The PDK used here is IHP SG13G2 with a modified .lib file: the timing, capacitance and power values were changed, while the .lef, .gds and wire RC files are unchanged. All results below are for the modified .lib, and differ from what the original PDK gives.

--- src/rtl/tapped_shift_register.sv ---
// Tapped shift register: a STAGES-deep data/valid pipeline with a selectable
// output tap, the valid count up to that tap, and an optional output register.
module tapped_shift_register #(
  parameter int unsigned SIZE    = 32,
  parameter int unsigned STAGES  = 8,
  parameter int unsigned SEL_W   = 3,
  parameter int unsigned OUT_REG = 0
) (
  input  logic             clk,
  input  logic             reset_n,
  input  logic             enable,
  input  logic             flush,
  input  logic [SIZE-1:0]  din,
  input  logic             din_valid,
  input  logic [SEL_W-1:0] depth_sel,
  output logic [SIZE-1:0]  dout,
  output logic             dout_valid,
  output logic [SEL_W:0]   occupancy
);

  localparam int unsigned OCC_W   = SEL_W + 1;
  localparam int unsigned MAX_TAP = STAGES - 1;

  logic [STAGES-1:0][SIZE-1:0] stage_q, stage_d;
  logic [STAGES-1:0]           v_q, v_d;

  logic [SEL_W-1:0] tap_c;
  logic [SIZE-1:0]  dout_c;
  logic             dout_valid_c;
  logic [OCC_W-1:0] occupancy_c;

  // Pipeline advance; flush wins over enable and drops din.
  always_comb begin
    stage_d = stage_q;
    v_d     = v_q;
    if (flush) begin
      stage_d = '0;
      v_d     = '0;
    end else if (enable) begin
      stage_d = {stage_q[STAGES-2:0], din};
      v_d     = {v_q[STAGES-2:0], din_valid};
    end
  end

  always_ff @(posedge clk or negedge reset_n) begin
    if (!reset_n) begin
      stage_q <= '0;
      v_q     <= '0;
    end else begin
      stage_q <= stage_d;
      v_q     <= v_d;
    end
  end

  // Out-of-range selects collapse onto the last stage.
  always_comb begin
    tap_c = depth_sel;
    if (32'(depth_sel) > MAX_TAP) begin
      tap_c = SEL_W'(MAX_TAP);
    end
  end

  // Tap mux and valid count over stages 0..tap, driven only by registers.
  always_comb begin
    dout_c       = '0;
    dout_valid_c = 1'b0;
    occupancy_c  = '0;
    for (int unsigned i = 0; i < STAGES; i++) begin
      if (SEL_W'(i) == tap_c) begin
        dout_c       = stage_q[i];
        dout_valid_c = v_q[i];
      end
      if (SEL_W'(i) <= tap_c) begin
        occupancy_c = occupancy_c + OCC_W'(v_q[i]);
      end
    end
  end

  if (OUT_REG != 0) begin : g_out_reg
    logic [SIZE-1:0]  dout_q, dout_d;
    logic             dout_valid_q, dout_valid_d;
    logic [OCC_W-1:0] occupancy_q, occupancy_d;

    // Output stage samples every clock; a flush edge also blanks it.
    always_comb begin
      dout_d       = dout_c;
      dout_valid_d = dout_valid_c;
      occupancy_d  = occupancy_c;
      if (flush) begin
        dout_d       = '0;
        dout_valid_d = 1'b0;
        occupancy_d  = '0;
      end
    end

    always_ff @(posedge clk or negedge reset_n) begin
      if (!reset_n) begin
        dout_q       <= '0;
        dout_valid_q <= 1'b0;
        occupancy_q  <= '0;
      end else begin
        dout_q       <= dout_d;
        dout_valid_q <= dout_valid_d;
        occupancy_q  <= occupancy_d;
      end
    end

    assign dout       = dout_q;
    assign dout_valid = dout_valid_q;
    assign occupancy  = occupancy_q;
  end else begin : g_out_comb
    assign dout       = dout_c;
    assign dout_valid = dout_valid_c;
    assign occupancy  = occupancy_c;
  end

endmodule

--- config.mk ---
export PLATFORM = ihp-sg13g2
export DESIGN_NAME = tapped_shift_register
export DESIGN_NICKNAME = d
export VERILOG_FILES = /design/src/rtl/tapped_shift_register.sv
export SDC_FILE = /design/constraint.sdc
export NUM_CORES = 1
export LEC_CHECK = 0
export BUFFER_PORTS_ARGS = -buffer_cell sg13g2_buf_2
export CELL_PAD_IN_SITES_DETAIL_PLACEMENT = 0
export CELL_PAD_IN_SITES_GLOBAL_PLACEMENT = 2
export CORE_ASPECT_RATIO = 1.5
export CORE_MARGIN = 20
export CORE_UTILIZATION = 39
export CTS_BUF_LIST = sg13g2_buf_2
export DETAILED_ROUTE_END_ITERATION = 16
export LIB_FILES = /design/modified/sg13g2_stdcell_typ_1p20V_25C.lib
export PLACE_DENSITY_LB_ADDON = 0.1
export SYNTH_ARGS = -nofsm -noshare
export SYNTH_HDL_FRONTEND = slang
export SYNTH_SLANG_ARGS = --single-unit
--- constraint.sdc ---
create_clock -name clk -period 1.69 [get_ports clk]
set_clock_uncertainty 0.2 [all_clocks]
set_input_delay 0.0845 -clock clk [delete_from_list [all_inputs] [get_ports clk]]
set_output_delay 0.0845 -clock clk [all_outputs]
set_load 0.1 [all_outputs]
--- ihp-sg13g2_excerpts/config.mk ---
# Excerpt of ihp-sg13g2/config.mk
# The design's config.mk overrides what is set with ?=.
export DONT_USE_CELLS += \
sg13g2_lgcp_1 \
sg13g2_sighold \
sg13g2_slgcp_1 \
sg13g2_dfrbp_2
export MIN_ROUTING_LAYER    ?= Metal2
export MAX_ROUTING_LAYER    ?= Metal5
--- ihp-sg13g2_excerpts/tech.lef ---
# Excerpt of ihp-sg13g2/lef/sg13g2_tech.lef
LAYER Metal1
  TYPE ROUTING ;
  DIRECTION HORIZONTAL ;
  PITCH 0.42 ;
  WIDTH 0.16 ;
END Metal1
LAYER Metal2
  TYPE ROUTING ;
  DIRECTION VERTICAL ;
  PITCH 0.48 ;
  WIDTH 0.20 ;
END Metal2
LAYER Metal3
  TYPE ROUTING ;
  DIRECTION HORIZONTAL ;
  PITCH 0.42 ;
  WIDTH 0.20 ;
END Metal3
LAYER Metal4
  TYPE ROUTING ;
  DIRECTION VERTICAL ;
  PITCH 0.48 ;
  WIDTH 0.20 ;
END Metal4
LAYER Metal5
  TYPE ROUTING ;
  DIRECTION HORIZONTAL ;
  PITCH 0.42 ;
  WIDTH 0.20 ;
END Metal5
# Excerpt of ihp-sg13g2/lef/sg13g2_stdcell.lef
SITE CoreSite
  CLASS CORE ;
  SIZE 0.48 BY 3.78 ;
END CoreSite
--- ihp-sg13g2_excerpts/setRC.tcl ---
# Excerpt of ihp-sg13g2/setRC.tcl
# kohm/um and pF/um, for estimates until the routed wires are extracted.
set_layer_rc -layer Metal2 -resistance 2.53519E-03 -capacitance 1.69121E-04
set_layer_rc -layer Metal3 -resistance 1.54329E-03 -capacitance 1.82832E-04
set_layer_rc -layer Metal4 -resistance 6.31424E-04 -capacitance 1.66454E-04
set_layer_rc -layer Metal5 -resistance 6.84051E-04 -capacitance 8.57431E-05
set_wire_rc -signal -resistance 2.07259E-03 -capacitance 1.73072E-04
set_wire_rc -clock -resistance 2.48603E-03 -capacitance 1.44812E-04
--- ihp-sg13g2_excerpts/modified/cells.lib ---
/* modified .lib (not the original values) */
/* An excerpt, not the whole library; the values are the modified ones that the flow read. It holds,
   for a selection of cell families, the type with the most instances after synthesis of run 1. Some
   cells of the worst setup path after synthesis of run 1 are included. Some of that path's arcs
   have their delay table, with only the index points near the path's slews and loads. Of an arc's
   conditions, only those that set its delay on the path are kept. The other tables are samples, cut
   to their first index points. Everything else is left out. */
/* /design/modified/sg13g2_stdcell_typ_1p20V_25C.lib (modified) */
library (sg13g2_stdcell_typ_1p20V_25C) {
  delay_model : table_lookup;
  capacitive_load_unit (1,pf);
  leakage_power_unit : "1pW";
  time_unit : "1ns";
  voltage_unit : "1V";
  nom_voltage : 1.2;
  power_lut_template (POWER_7x7ds1) {
    variable_1 : input_transition_time;
    variable_2 : total_output_net_capacitance;
  }
  lu_table_template (TIMING_DELAY_7x7ds1) {
    variable_1 : input_net_transition;
    variable_2 : total_output_net_capacitance;
  }
  power_lut_template (passive_POWER_7x1ds1) {
    variable_1 : input_transition_time;
  }
  cell (sg13g2_a21oi_1) {
    area : 9.072;
    cell_leakage_power : 82.4234;
    pin (Y) {
      direction : "output";
      function : "!((A1*A2)+B1)";
      max_capacitance : 0.3;
      timing () {
        related_pin : "A1";
        timing_sense : negative_unate;
        timing_type : combinational;
        cell_rise (TIMING_DELAY_7x7ds1) {
          index_1 ("0.0186, 0.0966, 0.174");
          index_2 ("0.001, 0.0234");
          values ( \
            "0.0633288, 0.241249", \
            "0.0980745, 0.285069", \
            "0.117094, 0.32191" \
          );
        }
      }
      internal_power () {
        related_pin : "B1";
        rise_power (POWER_7x7ds1) {
          index_1 ("0.0186, 0.0966");
          index_2 ("0.001, 0.0234");
          values ( \
            "0.00180792, 0.00216864", \
            "0.00176, 0.00196801" \
          );
        }
      }
    }
    pin (A1) {
      direction : "input";
      capacitance : 0.00274267;
    }
    pin (A2) {
      direction : "input";
      capacitance : 0.00277504;
    }
    pin (B1) {
      direction : "input";
      capacitance : 0.00261924;
    }
  }
  cell (sg13g2_and2_1) {
    area : 9.072;
    cell_leakage_power : 116.969;
    pin (X) {
      direction : "output";
      function : "(A*B)";
      max_capacitance : 0.3;
      timing () {
        related_pin : "A";
        timing_sense : positive_unate;
        timing_type : combinational;
        cell_rise (TIMING_DELAY_7x7ds1) {
          index_1 ("0.0186, 0.0966, 0.174");
          index_2 ("0.001, 0.0234");
          values ( \
            "0.0822089, 0.167502", \
            "0.122124, 0.208624", \
            "0.148318, 0.235842" \
          );
        }
      }
    }
    pin (A) {
      direction : "input";
      capacitance : 0.00274596;
    }
    pin (B) {
      direction : "input";
      capacitance : 0.00273901;
    }
  }
  cell (sg13g2_buf_1) {
    area : 7.2576;
    cell_leakage_power : 127.968;
    pin (X) {
      direction : "output";
      function : "A";
      max_capacitance : 0.3;
      timing () {
        related_pin : "A";
        timing_sense : positive_unate;
        timing_type : combinational;
        cell_rise (TIMING_DELAY_7x7ds1) {
          index_1 ("0.0186, 0.0966");
          index_2 ("0.001, 0.0234");
          values ( \
            "0.055168, 0.128", \
            "0.0921015, 0.165643" \
          );
        }
      }
    }
    pin (A) {
      direction : "input";
      capacitance : 0.00296504;
    }
  }
  cell (sg13g2_dfrbpq_1) {
    area : 48.9888;
    cell_leakage_power : 347.151;
    pin (Q) {
      direction : "output";
      function : "IQ";
      max_capacitance : 0.3;
      timing () {
        related_pin : "CLK";
        timing_sense : non_unate;
        timing_type : rising_edge;
        cell_rise (TIMING_DELAY_7x7ds1) {
          index_1 ("0.0186, 0.0966");
          index_2 ("0.001, 0.0234, 0.039, 0.0648");
          values ( \
            "0.182885, 0.259221, 0.3099, 0.393988", \
            "0.226843, 0.303851, 0.354667, 0.438336" \
          );
        }
      }
    }
    pin (CLK) {
      direction : "input";
      capacitance : 0.0025758;
      internal_power () {
        rise_power (passive_POWER_7x1ds1) {
          index_1 ("0.0186, 0.0966");
          values ( \
            "0.0167911, 0.016204" \
          );
        }
      }
    }
    pin (D) {
      direction : "input";
      capacitance : 0.00132025;
    }
    pin (RESET_B) {
      direction : "input";
      capacitance : 0.00473059;
    }
    ff (IQ,IQN) {
      clear : "RESET_B'";
      clocked_on : "CLK";
      next_state : "D";
    }
  }
  cell (sg13g2_inv_1) {
    area : 5.4432;
    cell_leakage_power : 58.593;
    pin (Y) {
      direction : "output";
      function : "!(A)";
      max_capacitance : 0.3;
      timing () {
        related_pin : "A";
        timing_sense : negative_unate;
        timing_type : combinational;
        cell_rise (TIMING_DELAY_7x7ds1) {
          index_1 ("0.0186, 0.0966");
          index_2 ("0.001, 0.0234");
          values ( \
            "0.0230325, 0.0950845", \
            "0.0446134, 0.142664" \
          );
        }
      }
    }
    pin (A) {
      direction : "input";
      capacitance : 0.00335492;
    }
  }
  cell (sg13g2_mux2_1) {
    area : 18.144;
    cell_leakage_power : 226.632;
    pin (X) {
      direction : "output";
      function : "(!S*A0)+(S*A1)";
      max_capacitance : 0.3;
      timing () {
        related_pin : "S";
        timing_sense : negative_unate;
        timing_type : combinational;
        when : "(A0 * !A1)";
        cell_fall (TIMING_DELAY_7x7ds1) {
          index_1 ("0.174, 0.3294");
          index_2 ("0.001, 0.0234");
          values ( \
            "0.287966, 0.386138", \
            "0.333435, 0.431747" \
          );
        }
      }
    }
    pin (A0) {
      direction : "input";
      capacitance : 0.00311422;
    }
    pin (A1) {
      direction : "input";
      capacitance : 0.00323076;
    }
    pin (S) {
      direction : "input";
      capacitance : 0.00565635;
    }
  }
  cell (sg13g2_mux2_2) {
    area : 19.9584;
    pin (X) {
      direction : "output";
      function : "(!S*A0)+(S*A1)";
      max_capacitance : 0.6;
      timing () {
        related_pin : "A0";
        timing_sense : positive_unate;
        timing_type : combinational;
        cell_rise (TIMING_DELAY_7x7ds1) {
          index_1 ("0.0186, 0.0966, 0.174");
          index_2 ("0.001, 0.0468, 0.078");
          values ( \
            "0.134117, 0.249965, 0.315841", \
            "0.190257, 0.306772, 0.372539", \
            "0.231041, 0.350002, 0.415749" \
          );
        }
      }
    }
    pin (A0) {
      direction : "input";
      capacitance : 0.00310473;
    }
    pin (A1) {
      direction : "input";
      capacitance : 0.0032203;
    }
    pin (S) {
      direction : "input";
      capacitance : 0.00564724;
    }
  }
  cell (sg13g2_nand2_1) {
    area : 7.2576;
    cell_leakage_power : 73.9335;
    pin (Y) {
      direction : "output";
      function : "!(A*B)";
      max_capacitance : 0.3;
      timing () {
        related_pin : "A";
        timing_sense : negative_unate;
        timing_type : combinational;
        cell_rise (TIMING_DELAY_7x7ds1) {
          index_1 ("0.0186, 0.0966");
          index_2 ("0.001, 0.0234, 0.039");
          values ( \
            "0.0233995, 0.0894661, 0.133999", \
            "0.0450168, 0.133398, 0.17952" \
          );
        }
      }
      internal_power () {
        related_pin : "B";
        rise_power (POWER_7x7ds1) {
          index_1 ("0.0186, 0.0966");
          index_2 ("0.001, 0.0234");
          values ( \
            "0.00230178, 0.00247588", \
            "0.00212177, 0.00231524" \
          );
        }
      }
    }
    pin (A) {
      direction : "input";
      capacitance : 0.00271277;
    }
    pin (B) {
      direction : "input";
      capacitance : 0.00279943;
    }
  }
  cell (sg13g2_nor2_1) {
    area : 7.2576;
    cell_leakage_power : 89.5574;
    pin (Y) {
      direction : "output";
      function : "!(A+B)";
      max_capacitance : 0.3;
    }
    pin (A) {
      direction : "input";
      capacitance : 0.00264539;
    }
    pin (B) {
      direction : "input";
      capacitance : 0.00253958;
    }
  }
  cell (sg13g2_nor3_1) {
    area : 9.072;
    pin (Y) {
      direction : "output";
      function : "!(A+B+C)";
      max_capacitance : 0.3;
      timing () {
        related_pin : "A";
        timing_sense : negative_unate;
        timing_type : combinational;
        cell_rise (TIMING_DELAY_7x7ds1) {
          index_1 ("0.0186, 0.0966");
          index_2 ("0.0648, 0.108, 0.18");
          values ( \
            "0.656655, 1.04532, 1.693", \
            "0.686113, 1.07537, 1.72349" \
          );
        }
      }
    }
    pin (A) {
      direction : "input";
      capacitance : 0.00261955;
    }
    pin (B) {
      direction : "input";
      capacitance : 0.00262937;
    }
    pin (C) {
      direction : "input";
      capacitance : 0.00252192;
    }
  }
  cell (sg13g2_nor4_1) {
    area : 10.8864;
    pin (Y) {
      direction : "output";
      function : "!(A+B+C+D)";
      max_capacitance : 0.3;
      timing () {
        related_pin : "A";
        timing_sense : negative_unate;
        timing_type : combinational;
        cell_fall (TIMING_DELAY_7x7ds1) {
          index_1 ("1.263, 2.5074");
          index_2 ("0.039, 0.0648, 0.108, 0.18");
          values ( \
            "0.549234, 0.686367, 0.873049, 1.12176", \
            "0.75579, 0.954783, 1.21272, 1.55641" \
          );
        }
      }
    }
    pin (A) {
      direction : "input";
      capacitance : 0.00259847;
    }
    pin (B) {
      direction : "input";
      capacitance : 0.00261261;
    }
    pin (C) {
      direction : "input";
      capacitance : 0.00258593;
    }
    pin (D) {
      direction : "input";
      capacitance : 0.00246435;
    }
  }
  cell (sg13g2_o21ai_1) {
    area : 9.072;
    cell_leakage_power : 141.837;
    pin (Y) {
      direction : "output";
      function : "!((A1+A2)*B1)";
      max_capacitance : 0.3;
      timing () {
        related_pin : "A1";
        timing_sense : negative_unate;
        timing_type : combinational;
        cell_rise (TIMING_DELAY_7x7ds1) {
          index_1 ("0.0186, 0.0966, 0.174");
          index_2 ("0.001, 0.0234");
          values ( \
            "0.0661731, 0.221391", \
            "0.0943948, 0.253472", \
            "0.112745, 0.280927" \
          );
        }
      }
    }
    pin (A1) {
      direction : "input";
      capacitance : 0.00354013;
    }
    pin (A2) {
      direction : "input";
      capacitance : 0.00350763;
    }
    pin (B1) {
      direction : "input";
      capacitance : 0.00337011;
    }
  }
  cell (sg13g2_or2_1) {
    area : 9.072;
    cell_leakage_power : 89.6181;
    pin (X) {
      direction : "output";
      function : "(A+B)";
      max_capacitance : 0.3;
      timing () {
        related_pin : "A";
        timing_sense : positive_unate;
        timing_type : combinational;
        cell_rise (TIMING_DELAY_7x7ds1) {
          index_1 ("0.0186, 0.0966");
          index_2 ("0.001, 0.0234, 0.039");
          values ( \
            "0.047348, 0.102766, 0.13925", \
            "0.0785655, 0.134424, 0.170952" \
          );
        }
      }
    }
    pin (A) {
      direction : "input";
      capacitance : 0.00313531;
    }
    pin (B) {
      direction : "input";
      capacitance : 0.00291734;
    }
  }
  cell (sg13g2_xnor2_1) {
    area : 14.5152;
    cell_leakage_power : 255.145;
    pin (Y) {
      direction : "output";
      function : "!(A^B)";
      max_capacitance : 0.3;
      timing () {
        related_pin : "A";
        timing_sense : non_unate;
        timing_type : combinational;
        cell_rise (TIMING_DELAY_7x7ds1) {
          index_1 ("0.0966, 0.174, 0.3294");
          index_2 ("0.001, 0.0234");
          values ( \
            "0.097506, 0.260114", \
            "0.117866, 0.293177", \
            "0.145037, 0.351659" \
          );
        }
      }
    }
    pin (A) {
      direction : "input";
      capacitance : 0.00646506;
    }
    pin (B) {
      direction : "input";
      capacitance : 0.00585156;
    }
  }
}
The following results are with the modified .lib, not the original.
### The excerpt's cells in the synthesized netlist of run 1

Instances and area
* nand2_1: number 272, area of all instances 1974.1 um2
* a21oi_1: number 270, area of all instances 2449.4 um2
* dfrbpq_1: number 264, area of all instances 12933.0 um2
* buf_1: number 114, area of all instances 827.4 um2
* mux2_1: number 52, area of all instances 943.5 um2
* o21ai_1: number 22, area of all instances 199.6 um2
* nor2_1: number 15, area of all instances 108.9 um2
* xnor2_1: number 7, area of all instances 101.6 um2
* or2_1: number 7, area of all instances 63.5 um2
* nor3_1: number 5, area of all instances 45.4 um2
* inv_1: number 5, area of all instances 27.2 um2
* and2_1: number 3, area of all instances 27.2 um2
* mux2_2: number 1, area of all instances 20.0 um2
* nor4_1: number 1, area of all instances 10.9 um2
* other types (15): number 385, area of all instances 4669.1 um2
* total: number 1423, area of all instances 24400.7 um2

### Slew, load and delay along the worst setup path after synthesis of run 1

No wires, ideal clock.

* path kind: register to output
* launch clock arrival: 0.0000 ns

Arcs
* dfrbpq_1: pins CLK -> Q, edge in and out rise -> rise, input transition 0.0000 ns, fanout 7, load 0.0247 pF, cell delay 0.2527 ns, output arrival 0.2527 ns
* xnor2_1: pins A -> Y, edge in and out rise -> rise, input transition 0.1266 ns, fanout 2, load 0.0092 pF, cell delay 0.1664 ns, output arrival 0.4191 ns
* mux2_2: pins A0 -> X, edge in and out rise -> rise, input transition 0.1385 ns, fanout 1, load 0.0060 pF, cell delay 0.2252 ns, output arrival 0.6443 ns
* xor2_1: pins B -> X, edge in and out rise -> rise, input transition 0.0529 ns, fanout 4, load 0.0213 pF, cell delay 0.2452 ns, output arrival 0.8895 ns
* mux2_1: pins S -> X, edge in and out rise -> fall, input transition 0.2466 ns, fanout 2, load 0.0092 pF, cell delay 0.3451 ns, output arrival 1.2346 ns
* nor3_1: pins A -> Y, edge in and out fall -> rise, input transition 0.0791 ns, fanout 2, load 0.1026 pF, cell delay 1.0197 ns, output arrival 2.2543 ns
* nor4_1: pins A -> Y, edge in and out rise -> fall, input transition 1.3157 ns, fanout 1, load 0.1000 pF, cell delay 0.8523 ns, output arrival 3.1066 ns

* arrival time: 3.1066 ns
* data required time: 1.4055 ns
* setup slack: -1.7011 ns

The following results are with the modified .lib, not the original.
==> results by group, run 1 <==
Run status
  – Outcome: complete, but fails checks
  – Failing checks: negative setup slack

Floorplan
  – Initial core utilization: 39.6%
  – Area of the die: roughly 85000 um2
  – Well Taps: 0
  – Die width: ~240 um
  – CORE AREA: 61700 um2
  – Io pins: 77
  – Rows: 80
  – Die Y-Extent: roughly 350 um

Global routing
  – Remaining Overflow, GRT: 0
  – Vias in the first global route: 11900
  – First-pass GRT wire length: 83.8 mm
  – Initial antenna violation count: 2
  – Largest net degree at the start of global routing: 9
  – GRT Total Usage: 8.44%

Power
  – Clk pwr share: 14.4%
  – PnR Total Power: 16900 uW
  – Combinational Power Share: 9.1%
  – NetSw: 2260 uW
  – Internal power: 14600 uW
  – Static Leak: 2.19 uW
  – Pwr dens: around 540 nW/um2
  – Switching part of the total power: 13.4%
  – Worst IR drop on VDD: around 16 mV
  – Sequential Power Share: 76.5%

Timing
  – Relative slew slack: 86.0%
  – Fin crit period: 2.70 ns
  – Fmax: 371 MHz
  – Fraction of the cycle the final worst path needs: 160%
  – Max-fanout violation count: 0
  – Fin. Hold Viols: 0
  – Final setup fails: 40
  – Worst Max-Slew Pin Slew: 0.351 ns
  – RSZ-0062 raised after global routing: yes
  – Slew Limit Fails: 0
  – Final setup margin: -1.01 ns

Synth
  – Top-count cell post-synth: nand2_1
  – Post-Syn Area: 24400 um2
  – Avg Synthesized Cell Area: 17.1 um2
  – Synth area leader: dfrbpq_1
  – Syn_nets: 1463
  – Dominant synthesized flop cell: dfrbpq_1
  – Synth top area cells: dfrbpq_1 53%, a21oi_1 10%, nand2b_1 10%, nand2_1 8.1%, mux4_1 4.7%
  – Ys Warns: 1
  – Library cells used by synthesis: 29
  – Fraction of the yosys area taken by sequential cells: 53.0%
  – Gate Count Post-Synth: 1423
  – Synth top area share: 53.0%
  – Most frequent cells after synthesis: 272 x nand2_1, 270 x a21oi_1, 270 x nand2b_1
  – #FFs+latches synth: 264

Worst setup path
  – CP most frequent cell: xnor2_1
  – Critical Path RT: 1.41 ns
  – Critical Path Source Type: flop
  – Slowest library cell on the worst path: nor4_2
  – WP buf/inv: 3
  – Top delay family on crit path: XOR/XNOR gates
  – Crit. End Element: output pin
  – Worst-path fanout max: 3
  – Max stage delay on crit path: 0.27 ns
  – Critical path type: reg2out
  – CP Cell Sequence: xnor2_1 > mux2_2 > xor2_1 > buf_1 > buf_2 > xnor2_1 > and2_1 > nor3_1 > nor4_2 > buf_16
  – Critical path arrival: 2.41 ns

Finish
  – Area growth, synth to finish: 27.2%
  – Fraction of layout cells with a size suffix above 1: 19.6%
  – Non-filler cells, final: 1921
  – Antenna diodes: 0
  – Final Net Count: a little under 2000
  – Post-route cell area: 31000 um2

Clock tree
  – CTS buffer count: 57
  – CTS sink cnt: 264
  – Clock-pin slew on the worst setup and hold paths: approximately 0.07 ns
  – CTS tree: built
  – CTS max path bufs: 3
  – CTS root buf: buf_2
  – Htree depth: 3
  – Clock latency on the worst-skew pair: ~0.60 ns

Placed design
  – Routability cong.: 0.489
  – DP Wirelength: approximately 40 mm
  – Placed Area: 28100 um2
  – I/O Buffers: 76
  – Inst Count DP: 1701

Drt
  – Initial detailed-routing violation count: 636
  – Routed length per instance: 28.2 um
  – Vias per cell: 6.03
  – DR vias: 11600
  – Post-route ant nets: 0
  – First-pass iteration count of the detailed router: 4
  – Routed WL: approximately 54 mm
  – DRC viols: 0

Job
  – Max-Cap Viols: 0

Worst hold path
  – Hold Path Class: in2reg
[routing by layer]
| metal | routed length [um] | up-vias | GRT usage [%] |
|---|---|---|---|
| Metal5 | 38 | - | 0 |
| Metal4 | 1110 | 4 | 0.0353 |
| Metal3 | 21100 | 153 | 11.7 |
| Metal2 | 31900 | 5362 | 23.1 |
| Metal1 | - | 6056 | - |
[kinds of logic (layout without fill, tap and decap cells)]
family                 after synthesis  count (layout)  share of synthesized area [%]
AO/OA/AOI/OAI                      357             357                           14.2
XOR/XNOR                            12              12                          0.714
flip-flops                         264             264                           53.0
AND/OR/NAND/NOR                    581             581                           19.5
buffers and inverters              126             624                           3.90
multiplexers                        83              83                           8.63
[layout by cell type, fill, tap and decap left out, types with 3 or more instances in the layout]
cell	Yosys	routed
nor2_2	1	5
buf_1	114	269
or2_1	7	5
nand2b_1	270	269
nand2_1	272	272
xnor2_1	7	7
a221oi_1	28	28
dlygate4sd3_1	0	87
mux4_1	30	30
buf_8	2	44
nor2_1	15	11
inv_2	0	8
inv_1	5	25
a21o_1	7	7
buf_2	4	153
dfrbpq_2	0	110
buf_4	1	13
nand3_1	3	3
o21ai_1	22	22
buf_16	0	25
mux2_1	52	40
a21oi_1	270	270
mux2_2	1	13
a22oi_1	30	30
and2_1	3	3
dfrbpq_1	264	154
xor2_1	5	5
nor3_1	5	4
[tightest hold or removal path, delay by kind of cell]
family,cells,cell delay (ns)
AOI/OAI and AO/OA,1,0.05
buffers and inverters,3,0.73
[per-stage QoR]
| step | hold WS [ns] | utilization [%] | TNS, ns | setup WS [ns] |
|---|---|---|---|---|
| finish | 0.114 | 50.3 | -10.19 | -1.01 |
| global route | 0.0413 | 50.3 | -16.89 | -1.28 |
| CTS | 0.0976 | 50.1 | -12.29 | -1.01 |
| detailed placement | 0.0936 | 45.6 | -9.60 | -0.481 |
| global placement | 0.0874 | 45.6 | -8.52 | -0.393 |
| floorplan | -0.00200 | - | -2.56 | -0.775 |
[registers in the layout, indices dropped and copies added, names as in the netlist]
signal	cells
stage_q	256
v_q	8
[cell type report]
cell class | instances | area, um2
timing repair buffer | 534 | 6600
sequential | 264 | 13100
clock buffer | 57 | 517
clock inverter | 28 | 165
fill | 3623 | 30700
multi-input combinational | 1033 | 10600
inverter | 5 | 29.0
[worst paths after layout]
check	from	to	cells past startpoint	slack [ns]
max in group asynchronous	reset_n	stage_q[165]	4	0.59
worst min register to register	stage_q[151]	stage_q[183]	2	0.16
worst max register to register	stage_q[29]	stage_q[29]	3	0.46
worst max-delay path	v_q[1]	occupancy[2]	10	-1.01
min in group asynchronous	reset_n	stage_q[129]	3	0.27
worst min-delay path	flush	stage_q[100]	4	0.11
[power groups by stage]
stage / combinational, uW / clock [uW] / sequential [uW]
detailed placement: 1360 / 0 / 13200
floorplan: 738 / 0 / 13200
CTS: 1540 / 2470 / 12900
global placement: 1360 / 0 / 13200
finish: 1530 / 2430 / 12900
global route: 1630 / 2750 / 12900
[timing repair]
| item | in CTS | in global routing |
|---|---|---|
| hold buffers | 88 | 1 |
| hold endpoints to repair | 238 | 79 |
| pin swaps | 22 | 11 |
| setup buffers | 41 | 9 |
| setup endpoints to repair | 37 | 42 |
| gates resized for setup | 121 | 34 |
No activity file was read; power rests on OpenSTA's default activity.
==> inputs of run 2 (changes only) <==
Settings changed: RECOVER_POWER set to 100.
The following results are with the modified .lib, not the original.
==> results by group, run 2 (synthesized netlist as in run 1, its figures left out) <==
Finish
  – Fillers: 3657 (+0.94%)
  – Post-route cell area: 30700 um2 (-1.2%)
  – Final Util: 49.7% (-0.61 points)
  – Fraction of layout cells with a size suffix above 1: 17.3% (-2.3 points)
  – Final Net Count: 1935 (unchanged)
  – Most common cell after layout, fill and taps aside: buf_1
  – Max reg flops: 256 (unchanged)
  – Reg with most FFs: stage_q
  – Non-filler cells, final: 1922 (+0.052%)
  – Area growth, synth to finish: 25.6%
  – Biggest regs: stage_q x256, v_q x8
  – Commonest non-fill, non-tap cells in the layout: 314 x buf_1, 272 x nand2_1, 270 x a21oi_1, 269 x nand2b_1, 154 x dfrbpq_1

Global routing
  – Vias in the first global route: 11900 (unchanged)
  – Initial antenna violation count: 2 (unchanged)
  – Largest net degree at the start of global routing: 9 (unchanged)
  – First-pass GRT wire length: 83.8 mm (unchanged)
  – Remaining Overflow, GRT: 0 (unchanged)
  – GRT Total Usage: 8.44% (unchanged)

Worst setup path
  – Max stage delay on crit path: 0.27 ns (about the same)
  – CP most frequent cell: xnor2_1
  – Slowest library cell on the worst path: nor4_2
  – CP Cell Sequence: xnor2_1 > mux2_2 > xor2_1 > buf_1 > buf_2 > xnor2_1 > and2_1 > nor3_1 > nor4_2 > buf_16
  – Critical path type: reg2out
  – Top delay family on crit path: XOR/XNOR gates
  – Critical Path Source Type: flop
  – Critical R2R Capture: stage_q[29]
  – Critical Path RT: 1.41 ns (about the same)
  – Reg-to-Reg Start: stage_q[29]
  – Worst-path fanout max: 3 (unchanged)
  – Crit path depth: 10 (unchanged)
  – Critical path arrival: 2.41 ns (about the same)
  – Crit. End Element: output pin
  – WP buf/inv: 3 (unchanged)
  – R2r setup slk: 0.46 ns (about the same)
  – R2r worst-path depth: 3 (unchanged)

Floorplan
  – CORE AREA: 61700 um2 (unchanged)
  – Well Taps: 0 (unchanged)
  – Rows: 80 (unchanged)
  – Die width: 244 um (unchanged)
  – Area of the die: 84600 um2 (unchanged)
  – Io pins: 77 (unchanged)
  – Initial core utilization: 39.6% (unchanged)
  – Die Y-Extent: 346 um (unchanged)

Job
  – Max-Cap Viols: 0 (unchanged)

Drt
  – Post-route ant nets: 0 (unchanged)
  – Routed length per instance: 28.2 um (-0.13%)
  – First-pass iteration count of the detailed router: 4 (unchanged)
  – Routed WL: 54.2 mm (about the same)
  – Vias per cell: 6.00 (-0.50%)
  – Initial detailed-routing violation count: 625 (-1.7%)
  – DR vias: 11500 (-0.45%)
  – DRC viols: 0 (unchanged)

Worst hold path
  – Hold Path Class: reg2reg
  – Min-Delay Endpoint: stage_q[183]
  – Hold Path Origin: stage_q[151]
  – Hold Path Cell Cnt: 2 (-2)

Placed design
  – Placed Area: 28100 um2 (unchanged)
  – Routability cong.: 0.489 (unchanged)
  – I/O Buffers: 76 (unchanged)
  – DP Wirelength: 39.8 mm (unchanged)
  – Inst Count DP: 1701 (unchanged)

Power
  – PnR Total Power: 16800 uW (-0.41%)
  – Internal power: 14600 uW (-0.38%)
  – Combinational Power Share: 8.7% (-0.4 points)
  – Pwr dens: 548 nW/um2 (+0.82%)
  – Clk pwr share: 14.5% (about the same)
  – Sequential Power Share: 76.8% (+0.3 points)
  – Static Leak: 2.20 uW (+0.40%)
  – Switching part of the total power: 13.4% (-0.023 points)
  – Worst IR drop on VDD: 16.5 mV (+2.6%)
  – NetSw: 2240 uW (-0.58%)

Timing
  – Slew Limit Fails: 0 (unchanged)
  – Max-fanout violation count: 1 (+1)
  – Fin. Hold Viols: 0 (unchanged)
  – Final setup margin: -1.00 ns (+0.000740 ns)
  – Fraction of the cycle the final worst path needs: 159% (about the same)
  – Fmax: 371 MHz (about the same)
  – Final setup fails: 44 (+10%)
  – RSZ-0062 raised after global routing: yes
  – Worst Max-Slew Pin Slew: 0.367 ns (+0.0164 ns)
  – Relative slew slack: 85.4% (-0.65 points)
  – Fin crit period: 2.69 ns (-0.000740 ns)
  – WHS: 0.158 ns (+0.0438 ns)

Clock tree
  – Clock latency on the worst-skew pair: 0.59 ns (about the same)
  – CTS root buf: buf_2
  – CTS tree: built
  – CTS buffer count: 57 (unchanged)
  – CTS sink cnt: 264 (unchanged)
  – Htree depth: 3 (unchanged)
  – CTS max path bufs: 3 (unchanged)
  – Clock-pin slew on the worst setup and hold paths: 0.07 ns (about the same)

Run status
  – Failing checks: max-fanout violations, negative setup slack
  – Outcome: complete, but fails checks
## run 2: how the worst max path moves through the flow
stage,start,to,slack (ns)
2_1_floorplan,v_q[2],occupancy[2],-0.78
3_3_place_gp,depth_sel[2],dout[1],-0.39
3_5_place_dp,depth_sel[1],dout[30],-0.48
4_1_cts,v_q[1],occupancy[2],-1.01
5_1_grt,v_q[1],occupancy[2],-1.28
6_report,v_q[1],occupancy[2],-1.00
## run 2: repair_timing
item	4_1_cts	5_1_grt
setup buffers	41	9
endpoints found under the setup margin	37	42
hold buffers	88	1
gates resized for setup	121	34
pin swaps	22	11
hold endpoints to repair	238	79
## run 2: power by group through the flow
stage | logic, uW | registers (uW) | clock network, uW
4_1_cts | 1540 | 12900 | 2470
3_5_place_dp | 1360 | 13200 | 0
6_report | 1470 | 12900 | 2430
2_1_floorplan | 738 | 13200 | 0
5_1_grt | 1570 | 12900 | 2750
3_3_place_gp | 1360 | 13200 | 0
## run 2: final cells by class
type	count	area [um2]	area share [%]
diodes	1	5.44	0.0178
clock buffers	57	517	1.69
clock inverters	28	165	0.539
inverters	5	29.0	0.0947
multi-input cells	1033	10600	34.5
flip-flops and latches	264	13100	42.8
repair buffers	534	6220	20.3
## run 2: metrics by stage
step / setup TNS (ns) / setup slack, ns
floorplan: -2.56 / -0.775
global placement: -8.52 / -0.393
detailed placement: -9.60 / -0.481
CTS: -12.29 / -1.01
global route: -19.90 / -1.28
finish: -11.55 / -1.00
## run 2: layer usage
layer   global-route usage (%)  wire, um  vias up
Metal1                       -         -     6058
Metal2                    23.1     31800     5281
Metal3                    11.7     21000      180
Metal4                  0.0353      1340        4
Metal5                       0        31        -
## run 2: worst register-to-register path: stages (launching register included)
cell	delay, ns
dfrbpq_2	0.28
nand2b_1	0.08
a21oi_1	0.11
dlygate4sd3_1	0.43
==> inputs of run 3 (changes only) <==
Settings changed: BUFFER_PORTS_ARGS -buffer_cell sg13g2_buf_2 to -buffer_cell sg13g2_buf_4, CELL_PAD_IN_SITES_DETAIL_PLACEMENT 0 to not set, CELL_PAD_IN_SITES_GLOBAL_PLACEMENT 2 to not set, CORE_UTILIZATION 39 to 50, PLACE_DENSITY set to 0.72, PLACE_DENSITY_LB_ADDON 0.1 to not set.
The following results are with the modified .lib, not the original.
==> results by group, run 3 (synthesized netlist as in run 1, its figures left out) <==
Worst setup path
  – Critical path arrival: 2.29 ns (-0.12 ns)
  – Reg-to-Reg Start: stage_q[12]
  – R2r setup slk: 0.20 ns (-0.26 ns)
  – Critical R2R Capture: stage_q[12]
  – Setup crit end: occupancy[1]
  – Critical Path RT: 1.41 ns (about the same)
  – Critical Path Source Type: flop
  – R2r worst-path depth: 4 (+1)
  – Critical path origin: v_q[1]
  – Critical path type: reg2out
  – Crit. End Element: output pin
  – Worst-path fanout max: 3 (unchanged)

Global routing
  – Metal2 GRT Util: 26.9% (+3.8 points)
  – GRT Total Usage: 9.61% (+1.2 points)
  – Metal3 usage: 12.8% (+1.1 points)
  – First-pass GRT wire length: 78.6 mm (-6.2%)
  – Largest net degree at the start of global routing: 9 (unchanged)
  – Gr busiest metal: Metal2
  – Remaining Overflow, GRT: 0 (unchanged)
  – Metal4 GRT Util: 0.235% (+0.20 points)
  – Vias in the first global route: 11600 (-2.5%)
  – Initial antenna violation count: 0 (-2)

Clock tree
  – CTS max path bufs: 3 (unchanged)
  – CTS buffer count: 54 (-5.3%)
  – Clock latency on the worst-skew pair: 0.54 ns (-0.05 ns)
  – Htree depth: 3 (unchanged)
  – CTS tree: built
  – CTS root buf: buf_2
  – Clock-pin slew on the worst setup and hold paths: 0.07 ns (about the same)
  – CTS sink cnt: 264 (unchanged)

Finish
  – Final Net Count: 1932 (-0.16%)
  – Antenna diodes: 0 (-1)
  – Biggest regs: stage_q x256, v_q x8
  – Non-filler cells, final: 1918 (-0.21%)
  – Area growth, synth to finish: 24.1%
  – Fraction of layout cells with a size suffix above 1: 16.3% (-0.96 points)
  – Most common cell after layout, fill and taps aside: buf_1
  – Commonest non-fill, non-tap cells in the layout: 322 x buf_1, 272 x nand2_1, 269 x a21oi_1, 269 x nand2b_1, 158 x dfrbpq_1
  – Max reg flops: 256 (unchanged)
  – Reg with most FFs: stage_q

Timing
  – Final setup margin: -0.881 ns (+0.124 ns)
  – Setup TNS: -12.14 ns (-0.586 ns)
  – Max-fanout violation count: 0 (-1)
  – Slew Limit Fails: 0 (unchanged)
  – RSZ-0062 raised after global routing: yes
  – Relative slew slack: 86.1% (+0.74 points)
  – Worst Max-Slew Pin Slew: 0.349 ns (-0.0185 ns)
  – Fraction of the cycle the final worst path needs: 152% (-7.3 points)
  – Fmax: 389 MHz (+4.8%)
  – Final setup fails: 63 (+43%)
  – Fin crit period: 2.57 ns (-0.124 ns)
  – Fin. Hold Viols: 0 (unchanged)

Power
  – Worst IR drop on VDD: 8.88 mV (-46%)
  – Pwr dens: 549 nW/um2 (+0.25%)
  – Static Leak: 1.30 uW (-41%)

Floorplan
  – Well Taps: 0 (unchanged)
  – Die Y-Extent: 311 um (-10%)
  – Rows: 70 (-13%)
  – Initial core utilization: 51.2% (+12 points)
  – Die width: 220 um (-9.8%)
  – Area of the die: 68400 um2 (-19%)
  – Io pins: 77 (unchanged)
  – CORE AREA: 47600 um2 (-23%)

Placed design
  – Routability cong.: 0.491 (+0.53%)
  – Place WS: -0.363 ns (+0.118 ns)
  – I/O Buffers: 76 (unchanged)
  – Inst Count DP: 1684 (-1.0%)
  – DP Wirelength: 36.8 mm (-7.7%)

Drt
  – Post-route ant nets: 0 (unchanged)
  – Routed WL: 50.4 mm (-6.9%)
  – First-pass iteration count of the detailed router: 5 (+1)
  – Routed length per instance: 26.3 um (-6.7%)
  – Initial detailed-routing violation count: 645 (+3.2%)
  – DR vias: 11900 (+3.3%)
  – DRC viols: 0 (unchanged)
  – Vias per cell: 6.21 (+3.5%)

Run status
  – Outcome: complete, but fails checks
  – Failing checks: negative setup slack

Worst hold path
  – Hold Path Origin: flush
  – Hold Path Class: in2reg

Job
  – Max-Cap Viols: 0 (unchanged)
[run 3: cell count changes in the layout (fill, tap and decap cells not counted), moves of 4 or more]
cell,previous run,this run
dfrbpq_1,154,158
buf_1,314,322
buf_8,24,45
dlygate4sd3_1,87,92
buf_4,11,46
buf_16,25,1
inv_1,25,21
buf_2,130,84
dfrbpq_2,110,106
[run 3: cell type report]
| cell class | count | area (um2) |
|---|---|---|
| Clock inverter | 25 | 151 |
| Inverter | 5 | 29.0 |
| Multi-Input combinational cell | 1033 | 10600 |
| Timing Repair Buffer | 534 | 5870 |
| Sequential cell | 264 | 13100 |
| Clock buffer | 57 | 517 |
| Fill cell | 2413 | 17400 |
[run 3: worst max-delay path: stages (launching register included)]
cell	delay, ns
dfrbpq_2	0.25
xnor2_1	0.13
mux2_2	0.22
xor2_1	0.21
buf_1	0.14
mux2_1	0.28
xor2_1	0.16
xnor2_1	0.18
buf_8	0.17
[run 3: report_power, final]
group | switching [uW] | internal, uW
sequential | 44.4 | 12800
combinational | 632 | 767
clock | 1460 | 876
total | 2140 | 14500
[run 3: repair_timing]
item	4_1_cts	5_1_grt
setup endpoints to repair	37	51
gates resized for setup	127	31
setup buffers	53	10
hold buffers	92	1
pin swaps	29	19
hold endpoints to repair	308	95
[run 3: worst min path at each step]
stage               depth (start not counted)            to  slack, ns
detailed placement                          3   stage_q[23]       0.09
finish                                      4  stage_q[135]       0.07
CTS                                         4  stage_q[221]       0.06
floorplan                                   0    stage_q[0]     -0.002
global route                                4  stage_q[135]      0.008
global placement                            3   stage_q[13]       0.09
[run 3: per-layer routing]
metal	wire, um	vias up
Metal5	41	-
Metal4	2350	7
Metal3	19100	363
Metal2	28900	5489
Metal1	-	6043
[run 3: through the flow]
step | utilization (%) | cell area, um2 | hold WS [ns] | total power [uW]
final | 63.6 | 30300 | 0.0738 | 16600
after global routing | 63.6 | 30300 | 0.00813 | 16900
after CTS | 63.5 | 30200 | 0.0594 | 16600
after detailed placement | 57.1 | 27200 | 0.0898 | 14300
after global placement | 57.0 | 27200 | 0.0874 | 14300
after floorplan | - | 24700 | -0.00200 | 13900
